[src/rtl/bit_timing_ctrl.sv]
// ---------------------------------------------------------------------------
// bit_timing_ctrl
//
// CAN bit-timing controller. Each nominal bit is sequenced as SYNC (1 tq),
// SEG1 (tseg1+1 tq, lengthened by late-edge resync) and SEG2 (tseg2+1 tq,
// shortened by early-edge resync). Generates the sample-point strobe, the
// sampled bit value and the transmit-point strobe (start of each bit).
//
// Optional build macro:
//   BIT_TIMING_TRIPLE_SAMPLE_EN - rx_bit_o is the majority of the three last
//   SEG1 quanta (single sampling when SEG1 is shorter than 3 tq). Without it,
//   rx_bit_o is rx_i taken at the last SEG1 quantum.
//
// Ports:
//   clock_i        system clock
//   reset_i        asynchronous active-high reset
//   enable_i       0 holds the block idle in SYNC (rx_bit_o holds)
//   tq_en_i        one-clock strobe per time quantum
//   rx_i           synchronised bus level
//   edge_i         one-clock strobe on a recessive-to-dominant edge
//   hsync_en_i     1 = an edge causes a hard sync
//   tseg1_i        SEG1 length minus 1
//   tseg2_i        SEG2 length minus 1
//   sjw_i          SJW minus 1
//   sample_pulse_o one clock at the sample point
//   rx_bit_o       sampled bit value
//   tx_point_o     one clock at the start of each bit
//   seg_state_o    00 SYNC, 01 SEG1, 10 SEG2
//   resync_o       one clock when a resync or hard sync is applied
// ---------------------------------------------------------------------------
module bit_timing_ctrl #(
    parameter int unsigned CNT_W   = 5,
    parameter logic        RX_IDLE = 1'b1
) (
    input  logic       clock_i,
    input  logic       reset_i,
    input  logic       enable_i,
    input  logic       tq_en_i,
    input  logic       rx_i,
    input  logic       edge_i,
    input  logic       hsync_en_i,
    input  logic [2:0] tseg1_i,
    input  logic [2:0] tseg2_i,
    input  logic [1:0] sjw_i,
    output logic       sample_pulse_o,
    output logic       rx_bit_o,
    output logic       tx_point_o,
    output logic [1:0] seg_state_o,
    output logic       resync_o
);

    localparam logic [1:0] ST_SYNC = 2'b00;
    localparam logic [1:0] ST_SEG1 = 2'b01;
    localparam logic [1:0] ST_SEG2 = 2'b10;

    localparam logic [CNT_W-1:0] ONE   = CNT_W'(1);
    localparam logic [CNT_W-1:0] THREE = CNT_W'(3);

    logic [1:0]       state_q, state_d;
    logic [CNT_W-1:0] cnt_q, cnt_d;
    logic [CNT_W-1:0] ext_q, ext_d;
    logic [CNT_W-1:0] short_q, short_d;
    logic             edge_used_q, edge_used_d;
    logic             sample_pulse_q, sample_pulse_d;
    logic             tx_point_q, tx_point_d;
    logic             resync_q, resync_d;
    logic             rx_bit_q, rx_bit_d;
`ifdef BIT_TIMING_TRIPLE_SAMPLE_EN
    // hist_q[0] = rx at the previous SEG1 quantum, hist_q[1] = the one before
    logic [1:0]       hist_q, hist_d;
`endif

    logic [CNT_W-1:0] l1, l2, sjw_v;
    logic [CNT_W-1:0] l1eff, l2eff;
    logic [CNT_W-1:0] err;
    logic             restart;
    logic             sample_val;

    always_comb begin
        l1    = {{(CNT_W-3){1'b0}}, tseg1_i} + ONE;
        l2    = {{(CNT_W-3){1'b0}}, tseg2_i} + ONE;
        sjw_v = {{(CNT_W-2){1'b0}}, sjw_i} + ONE;

        state_d        = state_q;
        cnt_d          = cnt_q;
        ext_d          = ext_q;
        short_d        = short_q;
        edge_used_d    = edge_used_q;
        sample_pulse_d = 1'b0;
        tx_point_d     = 1'b0;
        resync_d       = 1'b0;
        rx_bit_d       = rx_bit_q;
`ifdef BIT_TIMING_TRIPLE_SAMPLE_EN
        hist_d         = hist_q;
`endif
        err     = '0;
        restart = 1'b0;

        // Edge evaluation uses the current state/cnt; its ext/short update is
        // seen by the tq_en transition below in the same clock.
        if (enable_i && edge_i && !edge_used_q) begin
            edge_used_d = 1'b1;
            if (hsync_en_i) begin
                restart = 1'b1;
            end else begin
                case (state_q)
                    ST_SEG1: begin
                        // late edge: phase error = quanta already spent in SEG1
                        resync_d = 1'b1;
                        err      = cnt_q + ONE;
                        ext_d    = (err < sjw_v) ? err : sjw_v;
                    end
                    ST_SEG2: begin
                        // early edge: phase error = quanta left until nominal SYNC
                        resync_d = 1'b1;
                        err      = l2 - cnt_q;
                        if (err <= sjw_v) begin
                            restart = 1'b1;
                        end else begin
                            short_d = sjw_v;
                        end
                    end
                    default: begin
                        // edge in SYNC: zero phase error, only consumes the edge
                    end
                endcase
            end
        end

        l1eff = l1 + ext_d;
        l2eff = l2 - short_d;

`ifdef BIT_TIMING_TRIPLE_SAMPLE_EN
        if (l1eff >= THREE) begin
            sample_val = (hist_q[1] & hist_q[0]) | (hist_q[1] & rx_i) | (hist_q[0] & rx_i);
        end else begin
            sample_val = rx_i;
        end
`else
        sample_val = rx_i;
`endif

        if (!enable_i) begin
            state_d     = ST_SYNC;
            cnt_d       = '0;
            ext_d       = '0;
            short_d     = '0;
            edge_used_d = 1'b0;
        end else if (restart) begin
            // the edge quantum stands in for SYNC; a coincident tq_en is consumed
            state_d    = ST_SEG1;
            cnt_d      = '0;
            ext_d      = '0;
            short_d    = '0;
            tx_point_d = 1'b1;
            resync_d   = 1'b1;
        end else if (tq_en_i) begin
            case (state_q)
                ST_SYNC: begin
                    state_d = ST_SEG1;
                    cnt_d   = '0;
                end
                ST_SEG1: begin
`ifdef BIT_TIMING_TRIPLE_SAMPLE_EN
                    hist_d = {hist_q[0], rx_i};
`endif
                    if (cnt_q == l1eff - ONE) begin
                        state_d        = ST_SEG2;
                        cnt_d          = '0;
                        sample_pulse_d = 1'b1;
                        edge_used_d    = 1'b0;
                        rx_bit_d       = sample_val;
                    end else begin
                        cnt_d = cnt_q + ONE;
                    end
                end
                ST_SEG2: begin
                    if (cnt_q == l2eff - ONE) begin
                        state_d    = ST_SYNC;
                        cnt_d      = '0;
                        ext_d      = '0;
                        short_d    = '0;
                        tx_point_d = 1'b1;
                    end else begin
                        cnt_d = cnt_q + ONE;
                    end
                end
                default: begin
                    state_d = ST_SYNC;
                    cnt_d   = '0;
                end
            endcase
        end
    end

    always_ff @(posedge clock_i or posedge reset_i) begin
        if (reset_i) begin
            state_q        <= ST_SYNC;
            cnt_q          <= '0;
            ext_q          <= '0;
            short_q        <= '0;
            edge_used_q    <= 1'b0;
            sample_pulse_q <= 1'b0;
            tx_point_q     <= 1'b0;
            resync_q       <= 1'b0;
            rx_bit_q       <= RX_IDLE;
`ifdef BIT_TIMING_TRIPLE_SAMPLE_EN
            hist_q         <= {RX_IDLE, RX_IDLE};
`endif
        end else begin
            state_q        <= state_d;
            cnt_q          <= cnt_d;
            ext_q          <= ext_d;
            short_q        <= short_d;
            edge_used_q    <= edge_used_d;
            sample_pulse_q <= sample_pulse_d;
            tx_point_q     <= tx_point_d;
            resync_q       <= resync_d;
            rx_bit_q       <= rx_bit_d;
`ifdef BIT_TIMING_TRIPLE_SAMPLE_EN
            hist_q         <= hist_d;
`endif
        end
    end

    assign sample_pulse_o = sample_pulse_q;
    assign rx_bit_o       = rx_bit_q;
    assign tx_point_o     = tx_point_q;
    assign seg_state_o    = state_q;
    assign resync_o       = resync_q;

endmodule

[config.mk]
export PLATFORM = asap7
export DESIGN_NAME = bit_timing_ctrl
export DESIGN_NICKNAME = d
export VERILOG_FILES = /design/src/rtl/bit_timing_ctrl.sv
export SDC_FILE = /design/constraint.sdc
export NUM_CORES = 1
export LEC_CHECK = 0
export ABC_AREA = 1
export BUFFER_PORTS_ARGS = -buffer_cell BUFx2_ASAP7_75t_R
export CORE_ASPECT_RATIO = 0.5
export CORE_MARGIN = 1
export CORE_UTILIZATION = 65
export CORNER = WC
export DETAILED_ROUTE_END_ITERATION = 16
export HOLD_SLACK_MARGIN = 8.0
export PLACE_DENSITY = 0.94
export SLEW_MARGIN = 20
export SYNTH_ARGS = -nofsm -noshare
export SYNTH_HDL_FRONTEND = slang
export SYNTH_SLANG_ARGS = --single-unit
[constraint.sdc]
# times in ps, capacitances in fF
create_clock -name clock_i -period 2920 [get_ports clock_i]
set_input_delay 292 -clock clock_i [delete_from_list [all_inputs] [get_ports clock_i]]
set_output_delay 292 -clock clock_i [all_outputs]
set_load 1 [all_outputs]
Word level (Yosys, flattened, before mapping). Cells that the tools add are included.

Eq/ne operators: 7. Shifts and indexed selects: 0. Order comparisons: 2. Reductions and logical operators: 7. Bitwise operators: 1. $mul: 0. Muxes and demuxes: 55. Divide/modulo/power cells: 0. $add $sub $neg: 9.

Operators with widths (count): $mux 5 (23); $mux 1 (25); $eq 5x5->1 (2); $mux 2 (5); $pmux 5 s2 (1); $sub 4x5->5 (2); $sub 5x1->5 const B (2); $add 3x1->4 const B (2); $ne 4x4->1 const B (2); $pmux 2 s3 (1); $add 4x5->5 (1); $add 5x1->5 const B (1); $le 5x3->1 (1); $lt 5x3->1 (1); $reduce_and 5->1 (1); $add 2x1->3 const B (1); $ne 3x1->1 const B (1); $reduce_and 3->1 (1); $eq 2x1->1 const B (1); $eq 2x2->1 const B (1); $logic_and 1x1->1 (2); $logic_not 2->1 (1); $reduce_or 2->1 (1); $logic_not 1->1 (1); $not 1->1 (1).

Bits in latches: 0. Memories kept: 0. RAM bits: 0. Register bits after elaboration: 22. Logic and storage cells: 90. Memory bits (read-only): 0. Input bits: 15. Output and inout bits: 6.

Depth between registers and ports, before layout. Gate-level depths: netlist of run 1.

Depth after elaboration: 15. Mapped depth: 28. Gate-level depth less buffers: 27.

Least setup slack after synthesis of run 1. OpenSTA, ideal clock, no wires.

Path kind: input-to-reg. Start: input tseg2_i[1]. End: register short_q[2]. Cell stages on the path: 27. Path buffers: 1. Slack: 1625.5 ps. Arrival time: 1280.1 ps. Setup time: 14.4 ps. Data required time: 2905.6 ps. Cells stage by stage: BUFx12f XOR2x2 NAND2x1 AOI21x1 NOR2x1 INVx1 FAx1 NOR2x1 INVx1 NAND3x1 INVx1 OAI21x1 OAI21x1 NAND2x1 NAND2x1 XNOR2x2 NOR2x1 AO21x1 FAx1 XNOR2x2 XOR2x2 NAND3x1 AOI21x1 INVx1 OR3x2 NAND2x2 NOR2x1.

Longest elaborated chain between the ends: 15. Elaborated cells on any way between the ends: 19. Classes of those cells: add/sub (4); order compare (1); eq/ne (1); mux (13).

Ends and longest elaborated chain: from (decl) (RTL line 43) `input logic [2:0] tseg2_i,`; $add 3x1->4 (*) (RTL line 81) `l2 = {{(CNT_W-3){1'b0}}, tseg2_i} + ONE;`; $sub 4x5->5 (RTL line 116) `err = l2 - cnt_q;`; $le 5x3->1 (RTL line 117) `if (err <= sjw_v) begin`; $mux 5 (RTL line 117); $mux 5 (RTL line 106) `case (state_q)`; $mux 5 (RTL line 103) `if (hsync_en_i) begin`; $mux 5 (RTL line 101) `if (enable_i && edge_i && !edge_used_q) begin`; $sub 4x5->5 (RTL line 131) `l2eff = l2 - short_d;`; $sub 5x1->5 (RTL line 178) `if (cnt_q == l2eff - ONE) begin`; $eq 5x5->1 (RTL line 178); $mux 5 (RTL line 178); $mux 5 (RTL line 158) `case (state_q)`; $mux 5 (RTL line 157) `end else if (tq_en_i) begin`; $mux 5 (*) (RTL line 149) `end else if (restart) begin`; $mux 5 (*) (RTL line 143) `if (!enable_i) begin`; via short_d[2] (RTL line 62) `logic [CNT_W-1:0] short_q, short_d;`; to (signal assigned) (RTL line 214) `short_q <= short_d;`; to (decl) (RTL line 62).

Mark *: on every way through the listed nets, which the timed path passes. The rest lies on a longest branch. A chain may end at the register's enable or synchronous reset.

Worst setup path after layout of run 1.
Start: input tseg2_i[0]. End: register short_q[0].

The elaborated chain is that of the path after synthesis.

==> out/summary.md, run 1 <==
The buffer levels on the longest clock path was 2. Routability-driven placement congestion ratio: 0.585. Global routing used 9.24% of the available tracks. The most used flip-flop cell after synthesis is DFFASRHQNx1_ASAP7_75t_R. The tool flagged a number of max-cap violations equal to 0. The tools report the aggregate global routing overflow as 0.

The detailed router finished its first iteration with 10 violations. The proportion of synthesized flip-flops having asynchronous set or reset was 100%. The tools report the required time of the worst setup path as 2990 ps.

The tools report the worst flop-to-flop path startpoint as cnt_q[1]$_DFFE_PP0P_. After detailed routing, the number of remaining DRC violations is 0. The worst path needs 1366 ps of the cycle, external delays included. Slack of the worst reg-to-reg path: 1686 ps. The total number of clock tree sinks was 22; the post-route setup TNS was 0 ps.

The transition at the pin with the smallest max-transition slack is 170 ps, and the post-cts gate resize count is 0. The worst register-to-register path ends at short_q[0]$_DFF_PP0_. The timing startpoint of the critical path is tseg2_i[0].

On the worst path, the slowest cell contributes a delay of 99 ps. Layout-stage area growth over the synthesis result: 8.05%. Measured along the x axis, the die boundary spans 12.4 µm. A synthesized cell averages 0.122 µm².

The maximum frequency from static timing analysis is 0.732 GHz. TritonCTS built the clock tree. The residual antenna-violating net count after detailed routing is 0, and the first-pass GRT wire length is 1060 µm. Data arrives at the worst endpoint at 1436 ps. The critical path ends at short_q[0]$_DFF_PP0_.

The number of clock buffers inserted by TritonCTS is 3. The final critical-path setup slack was 1554 ps; the top fanout value on the critical path was 11. The number of pins exceeding their max-slew limit in the final report was 0; the clock slew seen by the registers of the worst setup and hold paths was 62 ps. The worst pin sits at a relative slew slack of 46.8%. The largest individual stage delay along the critical path comes from the cell FAx1_ASAP7_75t_R.

Portion of synthesized cell area occupied by the leading cell type: 23.7%. The synthesis-stage register bit count was 22; the HPWL after detailed placement was 522 µm. The die covers 89.2 µm². Buffers inserted to repair hold after CTS numbered 0. For the count of buffers added by post-CTS timing repair for setup, the log shows 0. In the synthesized netlist, the cells that appear most often are INVx1_ASAP7_75t_R, NAND2x1_ASAP7_75t_R, NOR2x1_ASAP7_75t_R, AOI21x1_ASAP7_75t_R, OAI21x1_ASAP7_75t_R.

The unique cell type count in the Yosys netlist was 32. Type of the worst setup path: input port to flop. IR analysis of the VDD net gives a maximum drop of 0.251 mV.

The run gives 1 as the number of synthesis warnings. Summing the sequential cell areas from Yosys gives 23.7% of the chip area. STA classifies the critical path startpoint as an input port.

STA classifies the critical path endpoint as a flop. Via-per-instance ratio: 6.85. The routed layout has 2478 vias. The tools report the total setup violations reported at the end of the flow as 0. The run finished with clean final reports.

The number of cells on the worst reg-to-reg path was 26; the number of global-route vias before repair was 2364. Ranked by total cell area, the synthesized netlist is headed by DFFASRHQNx1_ASAP7_75t_R, AOI21x1_ASAP7_75t_R, OAI21x1_ASAP7_75t_R, NAND2x1_ASAP7_75t_R, NOR2x1_ASAP7_75t_R. The number of placed I/O pins is 21. The floorplan row count was 18. The ratio of total power to cell area was 602 mW/mm²; the setup skew after layout was 7.52 ps.

The routed design has 627 µm of wire. For the total number of H-tree levels, the log shows 1. The vertical die dimension is 7.20 µm. The worst path uses 46.8% of the clock period.

The cell count after synthesis came out at 287. At the end of the flow, the number of nets in the layout was 346. Summed over all cells, the static leakage comes to 371 nW. Yosys instantiated no cell more often than INVx1_ASAP7_75t_R. The fraction of layout instances using a drive strength above 1 is 24.5%.

The total count of hold-check failures in the final report was 0. The cell area that synthesis handed to floorplanning was 35.1 µm². The worst hold path class was flop to flop.

The core region area was 50.4 µm². The synthesized design spends more area on one cell type than any other, namely DFFASRHQNx1_ASAP7_75t_R. The initial utilization of the core area, before any placement, comes to 69.7%.

Dividing the detail-routed wire length by the instance count gives 1.73 µm. Entering global routing, the biggest net connects 23 pins. At the placement stage, the worst setup path has a slack of 1489 ps. Number of port buffers: 20. The later pin in the worst-skew pair is clocked with a latency of 74 ps. Setup repair after global routing left no endpoint under its margin. The first detailed-routing pass ran for 2 iterations. 0 antenna diodes ended up in the layout. The tools report the buffer cell driving the clock tree root as BUFx2_ASAP7_75t_R.
-- worst min path at each step --
stage | slack (ps) | start | depth (start not counted) | endpoint
5_1_grt | 109 | short_q[4]$_DFF_PP0_ | 2 | short_q[4]$_DFF_PP0_
3_3_place_gp | 106 | short_q[4]$_DFF_PP0_ | 2 | short_q[4]$_DFF_PP0_
3_5_place_dp | 106 | short_q[4]$_DFF_PP0_ | 2 | short_q[4]$_DFF_PP0_
4_1_cts | 105 | short_q[4]$_DFF_PP0_ | 2 | short_q[4]$_DFF_PP0_
2_1_floorplan | 102 | short_q[4]$_DFF_PP0_ | 2 | short_q[4]$_DFF_PP0_
6_report | 105 | short_q[4]$_DFF_PP0_ | 2 | short_q[4]$_DFF_PP0_
-- layer usage --
| layer | global-route usage, % | wire length, µm | vias to the layer above |
|---|---|---|---|
| M1 | - | - | 951 |
| M2 | 20.3 | 222 | 1331 |
| M3 | 20.1 | 311 | 182 |
| M4 | 2.85 | 82 | 14 |
| M5 | 1.48 | 10 | 0 |
| M6 | 0 | 0 | 0 |
| M7 | 0 | 0 | - |
-- where the power goes --
| group | switching, mW | leakage (nW) | internal (mW) | total [mW] |
|---|---|---|---|---|
| Combinational | 0.00800 | 326 | 0.00533 | 0.0137 |
| Sequential | 0.000647 | 41.8 | 0.00529 | 0.00597 |
| Clock | 0.00225 | 3.89 | 0.000957 | 0.00321 |
| Total | 0.0109 | 371 | 0.0116 | 0.0229 |
-- critical path: cells and delay by family --
kind	cells	cell delay (ps)
simple gates	11	404
xor+xnor	4	256
compound gates	5	209
fa+ha+maj	2	140
buf+inv	4	126
-- stage by stage --
stage,util [%],cells,power (mW),hold slack (ps),area (µm²)
after floorplan,-,308,0.0179,102,36.1
after global placement,74.8,358,0.0194,106,37.7
after detailed placement,74.8,358,0.0197,106,37.7
after CTS,75.3,362,0.0228,105,38.0
after global routing,75.3,362,0.0237,109,38.0
final,75.3,362,0.0229,105,38.0
-- registers in the layout, summed over array words and instances (netlist names) --
signal	flops
short_q	5
seg_state_o	2
tx_point_o	1
ext_q	5
sample_pulse_o	1
cnt_q	5
edge_used_q	1
rx_bit_o	1
resync_o	1
-- placed cells by master (no fill, tap or decap), drive strengths merged, types with 2 or more instances in the layout --
master and count:
AO21 8, NOR3 2, AND3 9, OR2 4, OA21 5, NOR2 35, TIEHI 22, BUF 25
OAI21 25, NAND3 8, OAI22 4, FA 4, AOI21 26, XNOR2 8, NAND2 35, AO22 3
XOR2 16, DFFASRHQN 22, AND2 10, OR3 4, INV 50
-- cell families after synthesis --
family | share of synthesized area, %
AOI/OAI and AO/OA | 23.2
DFF | 23.7
xor gates and xnor gates | 11.0
buffers and inverters | 9.25
adders and majority gates | 2.32
and+or+nand+nor | 30.4
other | 0.124
-- cell type report --
cell class / instances / area [µm²]
clock buffer: 3 / 0.219
tie: 22 / 0.962
multi-input combinational: 207 / 23.5
fill: 247 / 12.4
sequential: 22 / 8.34
timing repair buffer: 22 / 1.60
inverter: 49 / 2.22
tap: 36 / 1.05
clock inverter: 1 / 0.0729
(Power assumes the default switching activity.)
==> run 2: changes to the inputs <==
--- a/config.mk
+++ b/config.mk
@@ -9,11 +9,11 @@
 export BUFFER_PORTS_ARGS = -buffer_cell BUFx2_ASAP7_75t_R
 export CORE_ASPECT_RATIO = 0.5
 export CORE_MARGIN = 1
-export CORE_UTILIZATION = 65
+export CORE_UTILIZATION = 55
 export CORNER = WC
 export DETAILED_ROUTE_END_ITERATION = 16
 export HOLD_SLACK_MARGIN = 8.0
-export PLACE_DENSITY = 0.94
+export PLACE_DENSITY = 0.86
 export SLEW_MARGIN = 20
 export SYNTH_ARGS = -nofsm -noshare
 export SYNTH_HDL_FRONTEND = slang
==> constraint.sdc (replaced) <==
# times in ps, capacitances in fF
create_clock -name clock_i -period 1240 [get_ports clock_i]
set_input_delay 124 -clock clock_i [delete_from_list [all_inputs] [get_ports clock_i]]
set_output_delay 124 -clock clock_i [all_outputs]
set_load 1 [all_outputs]
==> out/summary.md, run 2 (synthesized netlist as in run 1, its figures left out) <==
The die outline width is 13.3 µm (+7.3%). The final net count was 351 (+1.4%). The floorplan die area was 102 µm² (+14%); the post-cts hold buffer count was 0 (unchanged). The first-pass GRT wire length is 1050 µm (-1.0%).

The logs give 0.0289 mW (+150%) for the cell-internal power and 22 (unchanged) for the total number of clock tree sinks. Worst hold path class: input port to flop. The number of stages on the worst hold path was 2 (unchanged); the number of cells on the worst reg-to-reg path was 26 (unchanged). The setup skew after layout was 4.86 ps (-2.66 ps); the ratio of total power to cell area was 1430 mW/mm² (+140%). The transition at the pin with the smallest max-transition slack is 177 ps (+7.07 ps), and the leakage power is 381 nW (+2.5%).

The logs give 1204 ps (-232 ps) for the worst path arrival time and 7.90% (-1.3 points) for the all-layer global routing usage. The detailed-router iteration count before antenna repair came out at 3 (+1). The top fanout value on the critical path came out at 9 (-2). The remaining design rule violation count is 0 (unchanged). The core region area came out at 60.7 µm² (+20%). The HPWL after detailed placement is 523 µm (+0.31%). The count of max-cap constraint violations is 0 (unchanged), and the clock slew seen by the registers of the worst setup and hold paths is 39 ps (-23 ps). The residual antenna-violating net count after detailed routing was 0 (unchanged). The maximum frequency from static timing analysis is 0.882 GHz, and the number of placed I/O pins is 21 (unchanged). The number of port buffers was 20 (unchanged). For the post-route setup TNS, the log shows 0 ps (unchanged).

The number of clock buffers inserted by TritonCTS came out at 3 (unchanged). For the total setup violations reported at the end of the flow, the log shows 0 (unchanged). The run gives 30 (+20) as the DRC marker count from the first detailed-route iteration.

The via-per-instance ratio is 6.52 (-4.7%), and the fraction of layout instances using a drive strength above 1 is 25.7% (+1.1 points). The part of the total power dissipated in the clock network was 16.5% (+2.4 points); the worst ir drop on vdd was 0.732 mV (+190%). For the routed via count, the log shows 2419 (-2.4%).

The critical path in this run is classified as input port to flop. On the critical path, the stage with the largest delay is an instance of FAx1_ASAP7_75t_R. The tools report the number of pins exceeding their max-slew limit in the final report as 0 (unchanged).

The starting utilization of the core area is 57.9% (-12 points). TritonCTS built the clock tree. The delay of the slowest cell on the worst path works out to 84 ps (-15 ps).

For the total inserted antenna cells, the log shows 0 (unchanged). The total number of H-tree levels came out at 1 (unchanged). For the wire length reported by the detailed router, the log shows 628 µm (+0.16%). The floorplan row count came out at 20 (+2). In the final layout, the registers with the most flip-flops are cnt_q (5), ext_q (5), short_q (5).

The top cell types in the final layout, fill and taps aside, are INVx1_ASAP7_75t_R, NAND2x1_ASAP7_75t_R, NOR2x1_ASAP7_75t_R, BUFx2_ASAP7_75t_R, AOI21x1_ASAP7_75t_R. The power dissipated by switching net loads was 0.0256 mW (+130%). The number of global-route vias before repair was 2290 (-3.1%); the share of the clock period used by the worst path was 91.4%. For the worst hold margin, the log shows 68.8 ps (-36.0 ps).

The tools report the buffer cell driving the clock tree root as BUFx4_ASAP7_75t_R. The post-cts gate resize count is 0 (unchanged), and the aggregate global routing overflow is 0 (unchanged). Total count of hold-check failures in the final report: 0 (unchanged). The flow ran to the end, and the final reports show no timing, DRC or antenna violations. The minimum period implied by the final worst setup slack came out at 1133 ps.

Pin count of the biggest net entering global routing: 23 (unchanged). The worst setup path is captured at a flop. The worst slew slack as a fraction of its limit was 44.6% (-2.2 points); the vertical die dimension was 7.65 µm (+6.3%). The most common cell after layout, fill and taps aside is INVx1_ASAP7_75t_R. Setup repair after global routing left no endpoint under its margin. The tools report the nature of the critical path startpoint as an input port. The layout-stage area growth over the synthesis result is 9.67%, and the routability-driven placement congestion ratio is 0.623 (+6.3%). For the insertion delay to the later sink of the worst-skew pair, the log shows 78 ps (+4 ps). Count of buffers added by post-CTS timing repair for setup: 0 (unchanged).

For the buffer levels on the longest clock path, the log shows 2 (unchanged). The routed length per instance is 1.69 µm (-2.3%), and the required time of the worst setup path is 1310 ps (-1680 ps). The logs give 24.9% (-1.2 points) for the relative contribution of sequential cells to total power and 58.6% (-1.2 points) for the relative contribution of combinational cells to total power. The switching share of total power came out at 46.6% (-1.1 points).
-- run 2: changes by cell type in the layout (fill, tap and decap cells not counted) --
| cell | before | now |
|---|---|---|
| BUFx4_ASAP7_75t_R | 0 | 3 |
| BUFx2_ASAP7_75t_R | 25 | 27 |
-- run 2: final cells by class --
type	count	area (µm²)
tie cells	22	0.962
well taps	40	1.17
clock inverters	1	0.0729
flip-flops and latches	22	8.34
multi-input cells	207	23.5
inverters	49	2.22
fillers	304	22.1
clock buffers	3	0.306
repair buffers	27	1.97
-- run 2: per-layer routing --
layer  up-vias  GRT usage [%]  wire length, µm  part of all wire, %
M7           -              0                0                    0
M4          13           2.06               61                  9.7
M3         136           17.1              313                   50
M2        1310           17.7              241                   38
M6           0              0                0                    0
M5           0           1.44               11                  1.8
M1         960              -                -                    -
-- run 2: stage by stage --
stage                     utilization [%]  setup slack (ps)  instances  cell area [µm²]  power [mW]
after global routing                 63.5              60.5        371             38.5      0.0570
final                                63.5               107        371             38.5      0.0549
after global placement               62.9              49.8        367             38.2      0.0454
after detailed placement             62.9              27.5        367             38.2      0.0460
after CTS                            63.5               108        371             38.5      0.0548
after floorplan                         -               114        308             36.1      0.0415
-- run 2: worst max-delay path: cells and delay by family --
family	cells	cell delay, ps
simple gates	11	381
xor+xnor	4	251
compound gates	5	174
buf+inv	5	143
fa+ha+maj	2	124
-- run 2: final timing paths --
check | slack, ps | end | from
max | 107 | short_q[0]$_DFF_PP0_ | tseg2_i[1]
min | 69 | edge_used_q$_DFF_PP0_ | enable_i
max reg2reg | 108 | short_q[0]$_DFF_PP0_ | cnt_q[1]$_DFFE_PP0P_
min reg2reg | 105 | short_q[4]$_DFF_PP0_ | short_q[4]$_DFF_PP0_
max in group asynchronous | 1065 | rx_bit_o$_DFFE_PP1P_ | reset_i
min in group asynchronous | 99 | ext_q[4]$_DFF_PP0_ | reset_i
-- run 2: power groups by stage --
stage / clock network, mW / logic (mW) / registers, mW
after floorplan: 0 / 0.0279 / 0.0136
after global placement: 0 / 0.0315 / 0.0139
after detailed placement: 0 / 0.0319 / 0.0140
after CTS: 0.00911 / 0.0321 / 0.0137
after global routing: 0.00961 / 0.0337 / 0.0137
final: 0.00906 / 0.0322 / 0.0137
==> run 3: changes to the inputs <==
--- a/config.mk
+++ b/config.mk
@@ -7,13 +7,15 @@
 export LEC_CHECK = 0
 export ABC_AREA = 1
 export BUFFER_PORTS_ARGS = -buffer_cell BUFx2_ASAP7_75t_R
+export CELL_PAD_IN_SITES_DETAIL_PLACEMENT = 0
+export CELL_PAD_IN_SITES_GLOBAL_PLACEMENT = 1
 export CORE_ASPECT_RATIO = 0.5
 export CORE_MARGIN = 1
-export CORE_UTILIZATION = 55
+export CORE_UTILIZATION = 48
 export CORNER = WC
 export DETAILED_ROUTE_END_ITERATION = 16
 export HOLD_SLACK_MARGIN = 8.0
-export PLACE_DENSITY = 0.86
+export PLACE_DENSITY = 0.89
 export SLEW_MARGIN = 20
 export SYNTH_ARGS = -nofsm -noshare
 export SYNTH_HDL_FRONTEND = slang
==> constraint.sdc (replaced) <==
# times in ps, capacitances in fF
create_clock -name clock_i -period 1245 [get_ports clock_i]
set_input_delay 124.5 -clock clock_i [delete_from_list [all_inputs] [get_ports clock_i]]
set_output_delay 124.5 -clock clock_i [all_outputs]
set_load 1 [all_outputs]
==> out/summary.md, run 3 (synthesized netlist as in run 1, its figures left out) <==
The all-layer global routing usage was 7.29% (-0.61 points). Global-route layer with the greatest usage: M2. Most common cell after layout, fill and taps aside: INVx1_ASAP7_75t_R. The core utilization of the finished layout is 53.8% (-9.7 points). The run gives 22 (unchanged) as the total number of clock tree sinks. The number of port buffers was 20 (unchanged); the insertion delay to the later sink of the worst-skew pair was 77 ps (about the same). Leaving out fill and tap cells, the most frequent cells in the layout are INVx1_ASAP7_75t_R, NAND2x1_ASAP7_75t_R, NOR2x1_ASAP7_75t_R, AOI21x1_ASAP7_75t_R. The clock slew seen by the registers of the worst setup and hold paths came out at 39 ps (about the same). The final net count came out at 349 (-0.57%). The transition at the pin with the smallest max-transition slack came out at 171 ps (-6.39 ps). The count of buffering cells on the critical path with inverters included came out at 5 (unchanged). Ratio of total power to cell area: 1410 mW/mm² (-1.2%). Buffer cell driving the clock tree root: BUFx4_ASAP7_75t_R. The tools report the total number of H-tree levels as 1 (unchanged). The logs give 0 (unchanged) for the post-cts gate resize count and 378 nW (-0.75%) for the leakage power. The tools report the floorplan row count as 22 (+10%).

First-pass GRT wire length: 1080 µm (+2.7%). The number of placed I/O pins is 21 (unchanged), and the residual antenna-violating net count after detailed routing is 0 (unchanged). The tools report the post-cts hold buffer count as 0 (unchanged). Floorplan die area: 113 µm² (+11%).

Delay of the slowest cell on the worst path: 85 ps (+2 ps). For the number of pins exceeding their max-slew limit in the final report, the log shows 0 (unchanged). Post-route setup TNS: 0 ps (unchanged). The pre-CTS worst setup slack was 16.5 ps (-11.0 ps); the register area was 8.34 µm² (unchanged). The count of buffers added by post-CTS timing repair for setup was 0 (unchanged); the total chip power was 0.0542 mW (-1.2%). The die outline width works out to 14.1 µm (+6.0%). The logs give 0.556 mV (-24%) for the worst ir drop on vdd and 5.40 ps (+0.532 ps) for the setup skew after layout. The number of global-route vias before repair is 2342 (+2.3%).

The tools report the M4 routing resource usage after global routing as 2.19% (+0.14 points). The fraction of M2 tracks used by global routing was 18.0% (+0.23 points); the routed length per instance was 1.71 µm (+0.73%). The layout-stage area growth over the synthesis result was 9.58% (about the same); the share of the clock period used by the worst path was 92.0%.

Starting utilization of the core area: 49.1% (-8.8 points). The run finished with clean final reports. The worst path arrival time was 1215 ps (+11 ps); the maximum frequency from static timing analysis was 0.873 GHz. The largest delay contributor family on the critical path is simple AND/OR/NAND/NOR gates.

The worst setup path is launched from an input port. The worst hold margin is 70.2 ps (+1.39 ps). The filler cell count was 396 (+30%); the number of clock buffers inserted by TritonCTS was 3 (unchanged). The tools report the wire length reported by the detailed router as 636 µm (+1.3%). The tools report the buffer levels on the longest clock path as 2 (unchanged). The via-per-instance ratio works out to 6.46 (-0.91%). The logs give 23 (unchanged) for the pin count of the biggest net entering global routing and 3 (unchanged) for the detailed-router iteration count before antenna repair. The tools report the M3 track demand over resource in global routing as 14.2% (-2.9 points). For the count of max-cap constraint violations, the log shows 0 (unchanged). The aggregate global routing overflow was 0 (unchanged). The DRC marker count from the first detailed-route iteration is 68 (+130%), and the minimum period implied by the final worst setup slack is 1145 ps.

The number of placed instances, taps included is 369 (+0.54%), and the worst slew slack as a fraction of its limit is 46.6% (+2.0 points). The routability-driven placement congestion ratio came out at 0.533 (-14%). The HPWL after detailed placement came out at 527 µm (+0.78%). TritonCTS built the clock tree.

The tools report the post-route cell area as 38.5 µm² (about the same). The largest registers in the layout are cnt_q (5), ext_q (5), short_q (5). The logs give 71.5 µm² (+18%) for the core region area and 373 (+0.54%) for the count of placed standard cells in the final layout, fillers left out. The tools report the required time of the worst setup path as 1315 ps (+4 ps). The min-delay analysis places its worst path in the category input port to flop. Vertical die dimension: 8.05 µm (+5.2%).

The fraction of layout instances using a drive strength above 1 was 25.2% (-0.45 points). The total setup violations reported at the end of the flow came out at 0 (unchanged). Among all stages on the critical path, the largest delay is contributed by FAx1_ASAP7_75t_R. The tools report the multi-input gate area in the final layout as 23.5 µm² (unchanged).

Remaining design rule violation count: 0 (unchanged). The placed standard-cell area came out at 38.1 µm² (about the same). The top fanout value on the critical path was 9 (unchanged). The tools report the total count of hold-check failures in the final report as 0 (unchanged). Setup repair after global routing left no endpoint under its margin. For the final critical-path setup slack, the log shows 100 ps (-6.59 ps). The element type at the critical path end was a flop. The routed via count was 2410 (-0.37%). Total inserted antenna cells: 0 (unchanged).

The critical path in this run is classified as input port to flop.
## run 3: area by class of cell
type / instances / area share, %
inverters: 49 / 5.76
flip-flops and latches: 22 / 21.7
multi-input cells: 207 / 61.0
tie cells: 22 / 2.50
repair buffers: 25 / 4.73
well taps: 44 / 3.33
clock inverters: 1 / 0.189
clock buffers: 3 / 0.795
## run 3: path summary, 6_finish.rpt
check | cells past startpoint | slack, ps | start | to
max in group asynchronous | 3 | 1069 | reset_i | rx_bit_o$_DFFE_PP1P_
setup / recovery | 27 | 100 | tseg2_i[1] | short_q[2]$_DFF_PP0_
setup reg to reg | 26 | 104 | cnt_q[1]$_DFFE_PP0P_ | short_q[2]$_DFF_PP0_
hold reg to reg | 2 | 106 | short_q[4]$_DFF_PP0_ | short_q[4]$_DFF_PP0_
min in group asynchronous | 3 | 99 | reset_i | sample_pulse_o$_DFF_PP0_
hold / removal | 2 | 70 | enable_i | edge_used_q$_DFF_PP0_
## run 3: routing by layer
layer,routed length (µm),vias up
M5,11,0
M6,0,0
M7,0,-
M1,-,956
M2,261,1323
M3,303,120
M4,59,11
## run 3: where the power goes
part	switching [mW]	internal (mW)	leakage [nW]
combinational	0.0188	0.0126	330
clock	0.00521	0.00369	6.01
sequential	0.00109	0.0124	41.8
